### config.mk
export PLATFORM = asap7
export DESIGN_NAME = mem_port_arbiter
export DESIGN_NICKNAME = d
export VERILOG_FILES = /design/src/rtl/mem_arb_pkg.sv /design/src/rtl/mem_arb_wdog.sv /design/src/rtl/mem_port_arbiter.sv
export SDC_FILE = /design/constraint.sdc
export NUM_CORES = 1
export LEC_CHECK = 0
export ABC_AREA = 1
export BUFFER_PORTS_ARGS = -buffer_cell BUFx4_ASAP7_75t_R
export CORE_AREA = 2 2 9.6 11.6
export CORNER = TC
export CTS_BUF_LIST = BUFx2_ASAP7_75t_R BUFx4_ASAP7_75t_R BUFx8_ASAP7_75t_R
export CTS_CLUSTER_DIAMETER = 10
export DETAILED_ROUTE_END_ITERATION = 10
export DIE_AREA = 0 0 11.6 13.6
export PLACE_DENSITY = 0.89
export SETUP_SLACK_MARGIN = 20.0
export SYNTH_ARGS = -nofsm -noshare
export SYNTH_HDL_FRONTEND = slang
export SYNTH_HIERARCHICAL = 1
export SYNTH_MINIMUM_KEEP_SIZE = 0
export SYNTH_SLANG_ARGS = --single-unit
### constraint.sdc
# times in ps, capacitances in fF
create_clock -name clk -period 250 [get_ports clk]
set_input_delay 37.5 -clock clk [delete_from_list [all_inputs] [get_ports clk]]
set_output_delay 37.5 -clock clk [all_outputs]
set_load 2 [all_outputs]
### src/rtl/mem_arb_pkg.sv
// Shared encodings for the unified-memory port arbiter and its watchdog.
// Latency: n/a (types and constants only).
// Backpressure: n/a.
package mem_arb_pkg;

    // Arbiter FSM encodings; IDLE sits between every pair of grants.
    typedef enum logic [1:0] {
        IDLE  = 2'd0,
        FETCH = 2'd1,
        DATA  = 2'd2
    } arb_state_t;

    // Instruction fetches always read a full word.
    localparam logic [3:0] MEM_BE_ALL = 4'hF;

endpackage

### src/rtl/mem_arb_wdog.sv
// Watchdog for an outstanding memory access: flags expiry after LIMIT busy cycles.
// Latency: expired rises combinationally in the LIMIT-th cycle with run=1 since the last clear.
// Backpressure: none; the counter stops at the limit until cleared.
module mem_arb_wdog
    import mem_arb_pkg::*;
#(
    parameter int LIMIT = 255
) (
    input  logic clk,
    input  logic reset,
    input  logic clear,
    input  logic run,
    output logic expired
);

    localparam int                CNT_W = $clog2(LIMIT + 1);
    localparam logic [CNT_W-1:0] LAST  = CNT_W'(LIMIT - 1);

    logic [CNT_W-1:0] cnt;

    // cnt holds the number of completed busy cycles, so the current cycle is cnt+1.
    assign expired = run && (cnt == LAST);

    // Count busy cycles; restart on each grant and hold once the limit is hit.
    always_ff @(posedge clk) begin
        if (reset || clear) begin
            cnt <= '0;
        end else if (run && !expired) begin
            cnt <= cnt + 1'b1;
        end
    end

endmodule

### src/rtl/mem_port_arbiter.sv
// Shares one single-ported memory between instruction fetch and load/store; drives PC stall.
// Latency: registered grant, ack in the mem_ready cycle (min 1 cycle, one transfer per 2 cycles).
// Backpressure: requesters hold req until ack; stall holds the PC while any request is unacked.
// Optional: define MEM_ARB_TIMEOUT_EN to add a TIMEOUT_CYCLES watchdog that acks with err=1.
module mem_port_arbiter
    import mem_arb_pkg::*;
#(
    parameter int MAX_DATA_RUN   = 4,
    parameter int TIMEOUT_CYCLES = 255
) (
    input  logic        clk,
    input  logic        reset,

    input  logic        if_req,
    input  logic [31:0] if_addr,
    output logic [31:0] if_rdata,
    output logic        if_ack,

    input  logic        d_req,
    input  logic        d_we,
    input  logic [3:0]  d_be,
    input  logic [31:0] d_addr,
    input  logic [31:0] d_wdata,
    output logic [31:0] d_rdata,
    output logic        d_ack,

    output logic        err,
    output logic        stall,

    output logic        mem_req,
    output logic        mem_we,
    output logic [3:0]  mem_be,
    output logic [31:0] mem_addr,
    output logic [31:0] mem_wdata,
    input  logic [31:0] mem_rdata,
    input  logic        mem_ready
);

    localparam int               RUN_W   = $clog2(MAX_DATA_RUN + 1);
    localparam logic [RUN_W-1:0] RUN_MAX = RUN_W'(MAX_DATA_RUN);

    arb_state_t       state;
    logic [RUN_W-1:0] run_cnt;
    logic             starve;
    logic             busy;
    logic             timeout_hit;
    logic             fetch_done;
    logic             data_done;

    // Fetch has waited through a full run of data grants: it takes the next slot.
    assign starve = (run_cnt == RUN_MAX) && if_req;
    assign busy   = (state == FETCH) || (state == DATA);

`ifdef MEM_ARB_TIMEOUT_EN
    logic wdog_clear;

    // Idle is visited before every grant, so clearing there restarts the count per access.
    assign wdog_clear = (state == IDLE);

    mem_arb_wdog #(
        .LIMIT (TIMEOUT_CYCLES)
    ) u_wdog (
        .clk     (clk),
        .reset   (reset),
        .clear   (wdog_clear),
        .run     (busy),
        .expired (timeout_hit)
    );
`else
    // No watchdog: an access waits on mem_ready forever. The parameter is
    // referenced only so both builds present the same interface.
    assign timeout_hit = 1'b0 && (TIMEOUT_CYCLES > 0);
`endif

    // A real mem_ready always wins over a coincident timeout.
    assign fetch_done = (state == FETCH) && (mem_ready || timeout_hit);
    assign data_done  = (state == DATA)  && (mem_ready || timeout_hit);

    // Grant FSM: data first unless fetch is starving; run_cnt tracks consecutive data grants.
    always_ff @(posedge clk) begin
        if (reset) begin
            state   <= IDLE;
            run_cnt <= '0;
        end else begin
            case (state)
                IDLE: begin
                    if (d_req && !starve) begin
                        state <= DATA;
                        if (!if_req) begin
                            run_cnt <= '0;
                        end else if (run_cnt != RUN_MAX) begin
                            run_cnt <= run_cnt + 1'b1;
                        end
                    end else if (if_req) begin
                        state   <= FETCH;
                        run_cnt <= '0;
                    end
                end
                FETCH: begin
                    if (fetch_done) begin
                        state <= IDLE;
                    end
                end
                DATA: begin
                    if (data_done) begin
                        state <= IDLE;
                    end
                end
                default: state <= IDLE;
            endcase
        end
    end

    // Memory-side request fields follow the granted requester; zero when idle.
    always_comb begin
        mem_req   = 1'b0;
        mem_we    = 1'b0;
        mem_be    = '0;
        mem_addr  = '0;
        mem_wdata = '0;
        case (state)
            FETCH: begin
                mem_req  = 1'b1;
                mem_be   = MEM_BE_ALL;
                mem_addr = if_addr;
            end
            DATA: begin
                mem_req   = 1'b1;
                mem_we    = d_we;
                mem_be    = d_be;
                mem_addr  = d_addr;
                mem_wdata = d_wdata;
            end
            default: ;
        endcase
    end

    assign if_ack   = fetch_done;
    assign d_ack    = data_done;
    assign err      = busy && timeout_hit && !mem_ready;

    // Read data only passes on a genuine completion; a timeout returns zero.
    assign if_rdata = ((state == FETCH) && mem_ready) ? mem_rdata : '0;
    assign d_rdata  = ((state == DATA)  && mem_ready) ? mem_rdata : '0;

    assign stall    = (if_req && !if_ack) || (d_req && !d_ack);

endmodule

==> flow_summary.yaml <==
outcome:
  status: "finished, violations left"
  violations: "negative setup slack"
sta:
  finalCritPeriodShare_pct: 109
  min_period_ps: 274
  max_slew_margin_pct: 84.0
  slew_violations: 0
  rsz0062_at_grt: "yes"
  fin_tns_setup_ps: -2503
  skew_ps: 1.37
  setup_slack_ps: -23.7
  max_freq_mhz: 3650
  tightest_slew_ps: 51.2
  finalHoldViolCount: 0
  setup_viol: 138
place:
  io_buffer_count: 274
  dpl-instance-area_um2: 51.2
  placedCellCount: 547
  gp_congestion: 0.625
  hpwlAfterDp_um: 1350
cells_and_area:
  drive_gt1_share_pct: 68.6
  layout.cells.non_filler: 574
  nets: 645
  antenna_cells_inserted: 0
  fin_area_um2: 57.3
  final_util_pct: 83.2
  area_growth_pct: 160
yosys:
  synth_cells: 219
  syn-num-nets: 357
  yosysSeqAreaShare_pct: 6.61
  synth_ff_type: "DFFHQNx1"
  ys_seq_elements: 5
  ys.warnings.count: 32
  syn_area_per_cell_um2: 0.101
  synth_area_um2: 22.0
  async_flop_share_pct: 0
  netlist-cell-type-count: 24
floorplan:
  core_area_um2: 68.9
  die_area_um2: 158
  die_w_um: 11.6
  fp.dieH_um: 13.6
  ios: 276
  rows: 34
  start_util_pct: 32.0
detailed_routing:
  drt_iter0_drc: 73
  viasPerCell: 6.37
  ant_nets: 0
  firstDrtPassIters: 4
  route.detailed.drc: 0
  vias: 3655
  wire_per_inst_um: 2.80
  wl_um: 1610
clock_network:
  clk_latency_ps: 36
  numCtsBuffers: 3
  cts_tree: "built"
  clock_path_buffers: 2
  cts_hold_buf: 0
  cts.sinks: 5
  htree_levels: 1
  root_buffer: "BUFx2"
  clk_pin_slew_ps: 12
worst_setup_path:
  crit_start: "state[1]"
  ff2ff_path_depth: 7
  rr_endpoint: "run_cnt[1]"
  cp.required_ps: 213
  start_kind: "flop"
  endpoint_kind: "output pin"
  reg2reg_from: "state[0]"
  worstPathMaxFanout: 13
  critical_path_class: "flop to output pin"
  crit_path_end: "d_rdata[12]"
  crit_arrival_ps: 236
  r2r_slack_ps: -11
pwr:
  p_leak_nw: 75.8
  max-vdd-ir-drop_v: 0.00187
  p_per_area_nw_per_um2: 6750
  switching_share_pct: 37.5
  power.clock.fraction_pct: 6.7
  total_power_uw: 387
  comb_power_share_pct: 85.1
  p_int_uw: 242
  p_sw_uw: 145
  pwr-share-seq_pct: 8.1
flow_run:
  maxCapViolations: 0
min_path:
  hold_path_class: "primary input to flop"
global_routing:
  grt_start_max_net_pins: 35
  track_usage_pct: 10.8
  gr-total-overflow: 0
  grt_pass1_wl_um: 2100
  first_global_vias: 3353
[layout by cell type (no fill, tap or decap), drive strengths merged]
master  synthesis  final
AOI21           4      4
TIELO           1      1
INV            15     15
DFFHQN          5      5
OAI21           4      4
AO22           33     33
NAND2           9      9
XOR2            2      2
AND3           97     97
OR3             2      2
NOR2           12     13
AO21            4      4
NOR3            1      1
NAND3           1      1
BUF            29    315
[cells by family (layout without fill, tap and decap cells)]
logic type | after synthesis | count (layout) | share of synthesized area, %
other | 1 | 1 | 0.198
buffers and inverters | 44 | 330 | 15.7
XOR/XNOR | 2 | 2 | 1.46
AO/OA/AOI/OAI | 45 | 45 | 26.2
AND/OR/NAND/NOR | 122 | 123 | 49.9
flip-flops | 5 | 5 | 6.61
[per-layer routing]
| layer | part of all wire (%) | wire length (um) | global-route usage, % |
|---|---|---|---|
| M2 | 28 | 453 | 17.9 |
| M4 | 16 | 256 | 8.17 |
| M7 | 0 | 0 | 0 |
| M6 | 0 | 0 | 0 |
| M3 | 43 | 693 | 20.5 |
| M5 | 13 | 203 | 7.07 |
[final cells by class]
cell class,count,area (um2)
clock buffers,4,0.292
fillers,310,11.6
inverters,15,0.816
multi-input cells,170,17.4
flip-flops and latches,5,1.49
well taps,68,1.98
tie cells,1,0.0437
repair buffers,311,35.3
[sequential cells by signal, summed over array words and instances (netlist names)]
register  count
run_cnt       3
state         2
[timing repair]
| action | 4_1_cts | 5_1_grt |
|---|---|---|
| pin swaps | 21 | 33 |
| setup buffers | 6 | 4 |
| setup endpoints to repair | 141 | 141 |
| cloned | 7 | 6 |
| gates resized for setup | 98 | 62 |
| endpoints found under the hold margin | 0 | 0 |
[power groups by stage]
stage	Clock [mW]	Sequential, mW	Combinational, mW
after detailed placement	0	0.0321	0.276
after global placement	0	0.0320	0.274
after CTS	0.0256	0.0314	0.302
after floorplan	0	0.0313	0.132
after global routing	0.0282	0.0317	0.341
final	0.0261	0.0315	0.329
[stage by stage]
step,setup slack [ps],hold WS (ps)
2_1_floorplan,19.9,30.3
3_3_place_gp,-0.591,52.8
3_5_place_dp,-5.29,52.7
4_1_cts,-24.1,15.3
5_1_grt,-33.2,12.8
6_report,-23.7,14.8
[worst min-delay path by stage]
stage	startpoint	endpoint	slack (ps)	cells after the start
after floorplan	reset	state[1]	30	1
after global placement	reset	state[1]	53	2
after detailed placement	reset	state[1]	53	2
after CTS	reset	state[1]	15	2
after global routing	reset	state[1]	13	2
final	reset	state[1]	15	2
[Yosys cell counts, types with 2 or more instances]
library cell | count | area (um2)
AND3x1 | 97 | 8.49
AO21x1 | 4 | 0.350
AO22x1 | 22 | 2.89
AO22x2 | 11 | 1.60
AOI21x1 | 4 | 0.467
BUFx2 | 18 | 1.31
BUFx3 | 6 | 0.525
BUFx6f | 4 | 0.583
DFFHQNx1 | 5 | 1.46
INVx1 | 11 | 0.481
INVx2 | 2 | 0.117
NAND2x1 | 8 | 0.700
NOR2x1 | 10 | 0.875
NOR2x2 | 2 | 0.292
OAI21x1 | 4 | 0.467
OR3x1 | 2 | 0.175
XOR2x2 | 2 | 0.321
[critical path, cell delays in order (launching register included)]
cell and delay [ps]:
DFFHQNx2 69, BUFx6f 27, NOR2x2 23, BUFx6f 29, AND3x1 29, BUFx4f 20
Power figures use the tool's default switching activity.
